==> config.mk <==
export PLATFORM = asap7
export DESIGN_NAME = jk_mod_counter
export DESIGN_NICKNAME = d
export VERILOG_FILES = /design/src/rtl/jk_ctr_pkg.sv /design/src/rtl/jk_ff_ar.sv /design/src/rtl/jk_mod_counter.sv
export SDC_FILE = /design/constraint.sdc
export NUM_CORES = 1
export LEC_CHECK = 0
export BUFFER_PORTS_ARGS = -buffer_cell BUFx2_ASAP7_75t_R
export CAP_MARGIN = 20
export CORE_MARGIN = 0.5
export CORE_UTILIZATION = 46
export CORNER = WC
export CTS_CLUSTER_SIZE = 28
export DETAILED_ROUTE_END_ITERATION = 7
export PLACE_DENSITY = 0.76
export SETUP_SLACK_MARGIN = 30.0
export SYNTH_ARGS = -nofsm -noshare
export SYNTH_HDL_FRONTEND = slang
export SYNTH_SLANG_ARGS = --single-unit
==> constraint.sdc <==
# times in ps, capacitances in fF
create_clock -name CLK -period 360 [get_ports CLK]
set_clock_uncertainty 5 [all_clocks]
set_input_delay 18 -clock CLK [delete_from_list [all_inputs] [get_ports CLK]]
set_output_delay 18 -clock CLK [all_outputs]
set_load 1 [all_outputs]
==> src/rtl/jk_ctr_pkg.sv <==
// Shared definitions for the JK-flip-flop modulo-N counter.
// Provides default sizing constants, the JK excitation code enum and a helper
// that maps a (present, next) bit pair onto its minimal excitation code.
package jk_ctr_pkg;

    localparam int unsigned DEF_WIDTH   = 4;
    localparam int unsigned DEF_MODULUS = 10;
    localparam int unsigned MAX_CNT     = DEF_MODULUS - 1;

    // {J,K} codes as presented to a JK flip-flop.
    typedef enum logic [1:0] {
        JkHold   = 2'b00,
        JkReset  = 2'b01,
        JkSet    = 2'b10,
        JkToggle = 2'b11
    } jk_code_e;

    // Minimal excitation with every don't-care resolved to 0, so the toggle
    // code is never produced.
    function automatic jk_code_e jk_excite(input logic q, input logic n);
        jk_code_e code;
        code = JkHold;
        if (n && !q) begin
            code = JkSet;
        end else if (!n && q) begin
            code = JkReset;
        end
        return code;
    endfunction

endpackage

==> src/rtl/jk_ff_ar.sv <==
// Single JK flip-flop with asynchronous active-low reset.
// Ports:
//   CLK   - clock, state changes on posedge
//   RST_B - asynchronous active-low reset, clears Q
//   J, K  - excitation: 00 hold, 01 clear, 10 set, 11 toggle
//   Q     - flip-flop output
module jk_ff_ar
    import jk_ctr_pkg::*;
(
    input  logic CLK,
    input  logic RST_B,
    input  logic J,
    input  logic K,
    output logic Q
);

    logic q_q;

    always_ff @(posedge CLK or negedge RST_B) begin
        if (!RST_B) begin
            q_q <= 1'b0;
        end else begin
            unique case (jk_code_e'({J, K}))
                JkHold:   q_q <= q_q;
                JkReset:  q_q <= 1'b0;
                JkSet:    q_q <= 1'b1;
                JkToggle: q_q <= ~q_q;
                default:  q_q <= q_q;
            endcase
        end
    end

    assign Q = q_q;

endmodule

==> src/rtl/jk_mod_counter.sv <==
// Up/down modulo-N counter built from a bank of JK flip-flops.
// The next count is computed combinationally and converted to per-bit J/K
// excitation, which drives the flip-flops and is also exported for checking.
// Optional feature: define JK_CTR_WRAP_FLAG_EN to enable the sticky WRAP flag;
// otherwise WRAP is tied to 0.
// Ports:
//   CLK   - clock, all state changes on posedge
//   RST_B - asynchronous active-low reset (Q=0, WRAP=0)
//   EN    - count enable
//   UP    - direction, 1 up / 0 down
//   LD    - synchronous load, priority over EN
//   D     - load value, saturates to MODULUS-1 when out of range
//   Q     - current count
//   TC    - terminal count (combinational)
//   J_EXC - per-bit J excitation
//   K_EXC - per-bit K excitation
//   WRAP  - sticky wrap flag
module jk_mod_counter
    import jk_ctr_pkg::*;
#(
    parameter int unsigned WIDTH   = DEF_WIDTH,
    parameter int unsigned MODULUS = DEF_MODULUS
) (
    input  logic             CLK,
    input  logic             RST_B,
    input  logic             EN,
    input  logic             UP,
    input  logic             LD,
    input  logic [WIDTH-1:0] D,
    output logic [WIDTH-1:0] Q,
    output logic             TC,
    output logic [WIDTH-1:0] J_EXC,
    output logic [WIDTH-1:0] K_EXC,
    output logic             WRAP
);

    localparam logic [WIDTH-1:0] MaxCnt = WIDTH'(MODULUS - 1);
    // One extra bit so MODULUS == 2**WIDTH is representable.
    localparam logic [WIDTH:0]   ModExt = (WIDTH + 1)'(MODULUS);

    logic [WIDTH-1:0] q;
    logic [WIDTH-1:0] n;
    logic [WIDTH-1:0] q_dec;

    always_comb begin
        n     = q;
        q_dec = q - WIDTH'(1);
        if (LD) begin
            n = ({1'b0, D} < ModExt) ? D : MaxCnt;
        end else if (EN) begin
            if (UP) begin
                // >= also folds out-of-range states back to 0.
                n = (q >= MaxCnt) ? '0 : q + WIDTH'(1);
            end else if (q == '0) begin
                n = MaxCnt;
            end else if (q_dec > MaxCnt) begin
                n = MaxCnt;
            end else begin
                n = q_dec;
            end
        end
    end

    always_comb begin
        jk_code_e code;
        code  = JkHold;
        J_EXC = '0;
        K_EXC = '0;
        for (int i = 0; i < int'(WIDTH); i++) begin
            code     = jk_excite(q[i], n[i]);
            J_EXC[i] = code[1];
            K_EXC[i] = code[0];
        end
    end

    assign TC = EN & ~LD & (UP ? (q == MaxCnt) : (q == '0));

    for (genvar i = 0; i < int'(WIDTH); i++) begin : g_ff
        jk_ff_ar u_ff (
            .CLK   (CLK),
            .RST_B (RST_B),
            .J     (J_EXC[i]),
            .K     (K_EXC[i]),
            .Q     (q[i])
        );
    end

    assign Q = q;

`ifdef JK_CTR_WRAP_FLAG_EN
    logic wrap_q;
    logic wrap_d;

    // TC already excludes LD, so a load in a would-be wrap cycle clears.
    always_comb begin
        wrap_d = wrap_q;
        if (LD) begin
            wrap_d = 1'b0;
        end else if (TC) begin
            wrap_d = 1'b1;
        end
    end

    always_ff @(posedge CLK or negedge RST_B) begin
        if (!RST_B) begin
            wrap_q <= 1'b0;
        end else begin
            wrap_q <= wrap_d;
        end
    end

    assign WRAP = wrap_q;
`else
    assign WRAP = 1'b0;
`endif

endmodule
* Word level (Yosys, flattened, before mapping) *
Index checks and enable logic that the tools add are counted.

storage, ports and cells
  flip-flop bits (word level) = 4
  input port bits = 9
  output and inout port bits = 14

cells by class
  $add $sub $neg = 2
  order comparisons = 3
  eq/ne operators = 13
  muxes and demuxes = 20
  bitwise gates (word level) = 7
  reductions and logical operators = 21

operators by type and width
  kind                   count
  $mux W4                7
  $eq A2 B2 Y1 const B   8
  $pmux W1 S3            4
  $eq A2 B1 Y1 const B   4
  $logic_and A1 B1 Y1    8
  $logic_not A1 Y1       8
  $logic_not A2 Y1       4
  $mux W2                4
  $mux W1                5
  $not A1 Y1             5
  $add A4 B1 Y4 const B  1
  $eq A4 B4 Y1 const B   1
  $ge A4 B4 Y1 const B   1
  $gt A4 B4 Y1 const B   1
  $logic_not A4 Y1       1
  $lt A4 B4 Y1 const B   1
  $sub A4 B1 Y4 const B  1
  $and A1 B1 Y1          2

* Depth between registers and ports, before layout *
Gate-level depths: netlist (run 1).

  word-level depth = 13
  mapped depth = 8
  mapped depth without buffers = 5

* Cells and area by module *
A second synthesis (run 1) with hierarchy kept.

unflattened totals
  cell total of the unflattened synthesis = 85
  area, all modules = 9.652 um^2

modules (own cells, without submodules)
  module          instances  cells an instance  area each (um^2)  seq. area each (um^2)
  jk_mod_counter  1          65                 6.619             0.000
  jk_ff_ar        4          5                  0.758             0.379

* Worst setup path after synthesis (run 1) *
No wires, ideal clock.

  kind = register to output
  start point = register g_ff[0].u_ff.q_q
  end point = output J_EXC[3]
  data arrival time = 365.7 ps
  data required time = 337.0 ps
  path slack = -28.7 ps
  cell stages (with the launch flop) = 8
  path buffers = 2
  cell sequence = DFFASRHQNx1 -> INVx2 -> AND4x2 -> OA21x2 -> OA21x2 -> OA211x2 -> BUFx2 -> BUFx2

between the ends
  cells in the longest elaborated chain, start to end = 9
  elaborated cells between the ends (all ways) = 13
  classes of those cells = add/sub: 2; order compare: 2; mux: 7; reduce/logical: 2

ends and longest elaborated chain
  element                 RTL line              source
  from (decl)             jk_ff_ar.sv:17        logic q_q;
  from (signal assigned)  jk_ff_ar.sv:24        JkHold: q_q <= q_q;
  from (signal assigned)  jk_ff_ar.sv:27        JkToggle: q_q <= ~q_q;
  from (signal assigned)  jk_ff_ar.sv:28        default: q_q <= q_q;
  $sub A4 B1 Y4           jk_mod_counter.sv:47  q_dec = q - WIDTH'(1);
  $gt A4 B4 Y1            jk_mod_counter.sv:56  end else if (q_dec > MaxCnt) begin
  $mux W4                 jk_mod_counter.sv:56
  $mux W4                 jk_mod_counter.sv:54  end else if (q == '0) begin
  $mux W4 *               jk_mod_counter.sv:51  if (UP) begin
  $mux W4 *               jk_mod_counter.sv:50  end else if (EN) begin
  $mux W4 *               jk_mod_counter.sv:48  if (LD) begin
  $logic_and A1 B1 Y1 *   jk_ctr_pkg.sv:23      if (n && !q) begin
  $mux W2 *               jk_ctr_pkg.sv:23
  to (decl)               jk_mod_counter.sv:32  output logic [WIDTH-1:0] J_EXC,

Every way passes the cells marked *; elsewhere a longest branch is shown, timed or not.

* Worst setup path in the final report (run 1) *
Ends and elaborated chain as after synthesis.

==> summary.txt, run 1 <==
Routing
  • Final ANT Viol Nets: 0
  • Vias per inst: 6.22
  • DRC viols: 0
  • Via count: 908
  • Drt first pass iters: 2
  • WL per Instance: 1.42 um
  • Final WL: 208 um
  • Initial DRC Count: 1

Floorplan
  • Core box area: 19.6 sq um
  • Ports: 23
  • Die span in x: 5.60 um
  • DIE AREA: 31.4 sq um
  • FP Rows: 16
  • Die height: 5.60 um
  • Starting Density: 0.498

Run status
  • Failing checks: negative hold slack, negative setup slack
  • Outcome: finished, violations left

Critical path
  • Critical path class: reg -> out
  • Startpoint types: flop
  • Crit path from: g_ff[0].u_ff.Q$_DFFE_PN0N_
  • Critical path endpoint: J_EXC[3]
  • Worst endpoint data arrival time: 399 ps
  • Worst EP required: 337 ps
  • Reg2reg end: g_ff[3].u_ff.Q$_DFFE_PN0N_
  • Reg2reg path depth: 6
  • CP Capture Type: output port
  • Critical path peak fanout: 7
  • Reg-to-Reg Start: g_ff[0].u_ff.Q$_DFFE_PN0N_
  • R2r setup slk: -13 ps

Global routing
  • Vias in the first global route: 814
  • Largest net degree at the start of global routing: 11
  • First-pass GRT wire length: 334 um
  • Total grt overflow: 0
  • GRT Total Usage: 0.0900

Synthesis
  • Flops & latches, synth: 4
  • Largest area contributor in the synthesized netlist: DFFASRHQNx1
  • Distinct cells, synth: 30
  • Sequential fraction of the synthesis area: 0.155
  • Area contributors post-synth: DFFASRHQNx1 16%, BUFx2 13%, AO21x1 6.3%
  • Ys flop type: DFFASRHQNx1
  • Syn Area/Cell: 0.107 sq um
  • Netlist Area Pre-Place: 9.75 sq um
  • Syn. warnings: 1
  • Async S/R FF share, synth: 1.00
  • Syn Inst Count: 91
  • Share of the synthesized area in the top cell type: 0.155

Layout
  • Antenna cells: 0
  • Layout area overhead: 27.4%
  • Fin nets: 125
  • Ratio of cells with drive above 1 in the final layout: 0.588
  • Number of flip-flops in the largest register: 4
  • Fin area: 12.4 sq um

STA
  • RSZ-0062 raised after global routing: yes
  • Fin crit share: 1.17
  • Final worst slack: -62.0 ps
  • TNS Setup: -442 ps
  • Slew Viols, Final: 0
  • Worst hold slack: -0.467 ps
  • Fmax: 2370 MHz
  • Worst slew pin tran: 95.3 ps
  • Clock period minus worst slack: 422 ps
  • Relative slew slack: 0.702
  • Finish-stage setup viols: 10
  • Fin. Hold Viols: 2

Clock tree
  • Clock root cell: BUFx2
  • CTS sink count: 4
  • Clk buf depth: 2
  • Htree depth: 1
  • Clk slew on worst S/H paths: 16 ps
  • TritonCTS clock tree: built
  • CTS buffer count: 3
  • Clock Latency Late Sink: 52 ps

Placement
  • # port buffers: 21
  • Final GP Congestion: 0.519
  • Cell area after placement: 11.2 sq um
  • HPWL after DPL: 153 um

Power and ir drop
  • Pwr/cell area: 4840 nW/um^2
  • Lkg Pwr: 0.147 uW
  • Max VDD drop: 1950 uV

Min path
  • Path type of the worst min-delay path: in -> async

Run
  • Max Cap Viol: 0
## final cells by class
class | instances | area (sq um)
tie cells | 5 | 0.219
flip-flops and latches | 4 | 1.52
inverters | 7 | 0.467
clock buffers | 3 | 0.219
fillers | 117 | 7.17
repair buffers | 40 | 3.30
multi-input cells | 55 | 5.77
well taps | 32 | 0.933
## metrics by stage
step / std cells / worst slack, ps / hold slack (ps) / util / total power [uW]
after floorplan: 94 / -24.8 / -15.2 / - / 40.9
after global placement: 135 / -0.623 / 9.67 / 0.574 / 43.5
after detailed placement: 135 / -7.76 / 9.68 / 0.574 / 43.9
after CTS: 144 / -56.1 / 0.220 / 0.617 / 57.8
after global routing: 146 / -68.8 / 1.15 / 0.634 / 62.2
final: 146 / -62.0 / -0.467 / 0.634 / 60.1
## routing by layer
metal	global-route usage	wire, um	share of wire	vias to the layer above
M7	0	0	0	-
M6	0	0	0	0
M5	0.0256	7	0.034	0
M4	0.0233	25	0.12	21
M3	0.179	108	0.52	80
M2	0.210	66	0.32	469
M1	-	-	-	338
## worst max-delay path: stages, from the launching register on
cell and delay (ps):
DFFASRHQNx1 109, INVx2 44, AND4x2 62, OA21x2 36
OA21x2 33, OA211x2 37, BUFx3 25
## worst min-delay path by stage
stage / end / cells past startpoint
final: g_ff[1].u_ff.Q$_DFFE_PN0N_ / 3
after global routing: g_ff[1].u_ff.Q$_DFFE_PN0N_ / 3
after CTS: g_ff[3].u_ff.Q$_DFFE_PN0N_ / 3
after detailed placement: g_ff[3].u_ff.Q$_DFFE_PN0N_ / 1
after global placement: g_ff[3].u_ff.Q$_DFFE_PN0N_ / 1
after floorplan: g_ff[0].u_ff.Q$_DFFE_PN0N_ / 0
## report_power, final
group          switching, uW  leakage, uW  internal (uW)
logic                   17.5        0.135           20.4
clock network           4.54      0.00283           6.53
registers               1.11      0.00960           9.86
total                   23.1        0.147           36.8
## Yosys cell counts (all sizes together) (2+ instances only)
library cell / number
BUF: 23
AND2: 5
OAI22: 2
OA21: 6
AO21: 7
DFFASRHQN: 4
NAND2: 4
OA211: 5
INV: 7
AND3: 3
AND4: 3
AOI21: 3
NOR2: 3
OR3: 7
## layout by cell type, fill, tap and decap left out, types with 2 or more instances in the layout
master,n
TIEHIx1,4
OA21x2,6
AO21x1,7
OR3x1,7
AND2x2,4
OA211x2,5
NAND2x1,3
NOR2x1,3
INVx1,3
AND4x1,2
INVx2,2
BUFx6f,2
OAI22x1,2
BUFx2,27
DFFASRHQNx1,4
AOI21x1,3
AND3x1,3
BUFx3,13
## timing repair
action	CTS	global route
gates resized for setup	10	8
pin swaps	4	6
hold buffers	2	0
endpoints found under the setup margin	12	13
hold endpoints to repair	4	0
setup buffers	4	2
## cell families (layout without fill, tap and decap cells)
logic type                after synthesis  in the layout  synth area share
DFF                                     4              4             0.155
buffers and inverters                  30             50             0.256
and+or+nand+nor                        27             27             0.256
AOI/OAI and AO/OA                      27             27             0.308
other                                   2              5           0.00897
xor gates and xnor gates                1              1            0.0164
Power figures use the tool's default switching activity.
==> run 2: changes to the inputs <==
--- a/config.mk
+++ b/config.mk
@@ -12,6 +12,7 @@
 export CORNER = WC
 export CTS_CLUSTER_SIZE = 28
 export DETAILED_ROUTE_END_ITERATION = 7
+export HOLD_SLACK_MARGIN = 5.0
 export PLACE_DENSITY = 0.76
 export SETUP_SLACK_MARGIN = 30.0
 export SYNTH_ARGS = -nofsm -noshare
==> run 2 against run 1 <==
Net effect:
- the run ends with negative setup slack unresolved
- count of clock-buffer cells in the layout did not move
- register-to-register slack about the same
- setup slack lost 0.30 ps
- flip-flop and latch count is the same
- critical path type unchanged
==> summary.txt, run 2 (synthesis results as in run 1) <==
Run status
  • Outcome: finished, violations left (unchanged)
  • Failing checks: negative setup slack (was negative hold slack, negative setup slack)

Layout
  • Antenna cells: 0 (unchanged)
  • Layout area overhead: 28.1% (was 27.4%)
  • Commonest cells after routing, fill and taps aside: 28 x BUFx2, 13 x BUFx3, 7 x AO21x1, 7 x OR3x1, 6 x OA21x2 (was 27 x BUFx2, 13 x BUFx3, 7 x AO21x1, 7 x OR3x1, 6 x OA21x2)
  • Fin nets: 126 (was 125)
  • Ratio of cells with drive above 1 in the final layout: 0.591 (was 0.588)
  • Number of flip-flops in the largest register: 4 (unchanged)
  • Multi-input logic area: 5.77 sq um (unchanged)
  • Fillers: 116 (was 117)
  • Final core utilization: 0.638 (was 0.634)
  • Commonest non-fill, non-tap cell in the layout: BUFx2 (unchanged)
  • Reg area: 1.52 sq um (unchanged)

Routing
  • WL per Instance: 1.43 um (was 1.42 um)
  • Drt first pass iters: 2 (unchanged)
  • Final ANT Viol Nets: 0 (unchanged)
  • Routed length on M2: 65 um (was 66 um)
  • Final WL: 210 um (was 208 um)
  • Vias per inst: 6.21 (was 6.22)
  • Initial DRC Count: 1 (unchanged)
  • Via count: 913 (was 908)
  • Routed wl M3: 110 um (was 108 um)
  • DRC viols: 0 (unchanged)
  • Top sig layer: M5 (unchanged)
  • M4 wire length: 26 um (was 25 um)

Critical path
  • Most common cell on crit path: OA21x2 (unchanged)
  • Startpoint types: flop (unchanged)
  • Critical path class: reg -> out (unchanged)
  • Reg-to-Reg Start: g_ff[0].u_ff.Q$_DFFE_PN0N_ (unchanged)
  • Reg2reg end: g_ff[3].u_ff.Q$_DFFE_PN0N_ (unchanged)
  • Worst EP required: 337 ps (about the same)
  • CP cell instances: INVx2 -> AND4x2 -> OA21x2 -> OA21x2 -> OA211x2 -> BUFx3 (unchanged)
  • Worst endpoint data arrival time: 399 ps (about the same)
  • CP max-delay cell: DFFASRHQNx1 (unchanged)
  • Reg2reg path depth: 6 (unchanged)
  • Crit path from: g_ff[0].u_ff.Q$_DFFE_PN0N_ (unchanged)
  • Critical path peak fanout: 7 (unchanged)
  • CP Capture Type: output port (unchanged)
  • R2r setup slk: -13 ps (about the same)
  • Max incr delay on CP: 109 ps (about the same)
  • Critical path endpoint: J_EXC[3] (unchanged)

Floorplan
  • Die span in x: 5.60 um (unchanged)
  • Starting Density: 0.498 (unchanged)
  • DIE AREA: 31.4 sq um (unchanged)
  • Core box area: 19.6 sq um (unchanged)
  • FP Rows: 16 (unchanged)
  • Die height: 5.60 um (unchanged)
  • Ports: 23 (unchanged)

STA
  • Fin crit share: 1.17 (about the same)
  • Finish-stage setup viols: 10 (unchanged)
  • Relative slew slack: 0.702 (about the same)
  • Fmax: 2370 MHz (about the same)
  • Slew Viols, Final: 0 (unchanged)
  • TNS Setup: -442 ps (about the same)
  • Clock period minus worst slack: 422 ps (about the same)
  • Final worst slack: -62.3 ps (was -62.0 ps)
  • RSZ-0062 raised after global routing: yes (unchanged)
  • Worst slew pin tran: 95.4 ps (was 95.3 ps)
  • Fin. Hold Viols: 0 (was 2)

Clock tree
  • Clock root cell: BUFx2 (unchanged)
  • TritonCTS clock tree: built (unchanged)
  • Htree depth: 1 (unchanged)
  • CTS buffer count: 3 (unchanged)
  • Clk buf depth: 2 (unchanged)
  • Clk slew on worst S/H paths: 16 ps (about the same)
  • CTS sink count: 4 (unchanged)
  • Clock Latency Late Sink: 52 ps (about the same)

Global routing
  • Largest net degree at the start of global routing: 11 (unchanged)
  • Vias in the first global route: 826 (was 814)
  • GRT Total Usage: 0.0910 (was 0.0900)
  • Total grt overflow: 0 (unchanged)
  • First-pass GRT wire length: 338 um (was 334 um)

Run
  • Max Cap Viol: 0 (unchanged)

Power and ir drop
  • Tot Pwr: 60.2 uW (was 60.1 uW)
  • Pwr/cell area: 4820 nW/um^2 (was 4840 nW/um^2)
  • Lkg Pwr: 0.148 uW (was 0.147 uW)
  • Max VDD drop: 1960 uV (was 1950 uV)

Min path
  • Path type of the worst min-delay path: in -> async (unchanged)

Placement
  • Final GP Congestion: 0.519 (unchanged)
  • # port buffers: 21 (unchanged)
  • HPWL after DPL: 153 um (unchanged)
## run 2: worst max-delay path, delay by kind of cell, from the launching register on
| family | cells | cell delay [ps] |
|---|---|---|
| simple gates | 1 | 62 |
| buf+inv | 2 | 69 |
| compound gates | 3 | 107 |
| flops | 1 | 109 |
## run 2: routing by layer
| layer | vias to the layer above | track usage |
|---|---|---|
| M7 | - | 0 |
| M3 | 89 | 0.184 |
| M2 | 463 | 0.210 |
| M6 | 0 | 0 |
| M5 | 0 | 0.0256 |
| M4 | 21 | 0.0233 |
| M1 | 340 | - |
## run 2: how the worst min path moves through the flow
| stage | to | slack (ps) | cells after the start |
|---|---|---|---|
| 2_1_floorplan | g_ff[0].u_ff.Q$_DFFE_PN0N_ | -15 | 0 |
| 3_3_place_gp | g_ff[3].u_ff.Q$_DFFE_PN0N_ | 10 | 1 |
| 3_5_place_dp | g_ff[3].u_ff.Q$_DFFE_PN0N_ | 10 | 1 |
| 4_1_cts | g_ff[3].u_ff.Q$_DFFE_PN0N_ | 23 | 4 |
| 5_1_grt | g_ff[1].u_ff.Q$_DFFE_PN0N_ | 25 | 4 |
| 6_report | g_ff[1].u_ff.Q$_DFFE_PN0N_ | 23 | 4 |
## run 2: layout make-up
class                   count  area share
flip-flops and latches      4       0.121
well taps                  32      0.0747
clock buffers               3      0.0175
tie cells                   5      0.0175
repair buffers             41       0.270
multi-input cells          55       0.462
inverters                   7      0.0373
## run 2: timing repair
item	in CTS	in global routing
endpoints found under the setup margin	12	13
hold buffers	3	0
endpoints found under the hold margin	4	0
resized for setup	10	8
pin swaps	4	6
setup buffers	4	2
## run 2: through the flow
stage	instances	area (sq um)	hold WS (ps)	setup slack, ps
6_report	147	12.5	23.0	-62.3
3_3_place_gp	135	11.2	9.67	-0.623
4_1_cts	145	12.2	22.6	-56.1
2_1_floorplan	94	9.97	-15.2	-24.8
3_5_place_dp	135	11.2	9.68	-7.76
5_1_grt	147	12.5	24.9	-68.8
## run 2: power by group
part | internal, uW | switching [uW] | leakage, uW
registers | 9.86 | 1.11 | 0.00960
logic | 20.5 | 17.6 | 0.136
clock network | 6.53 | 4.53 | 0.00283
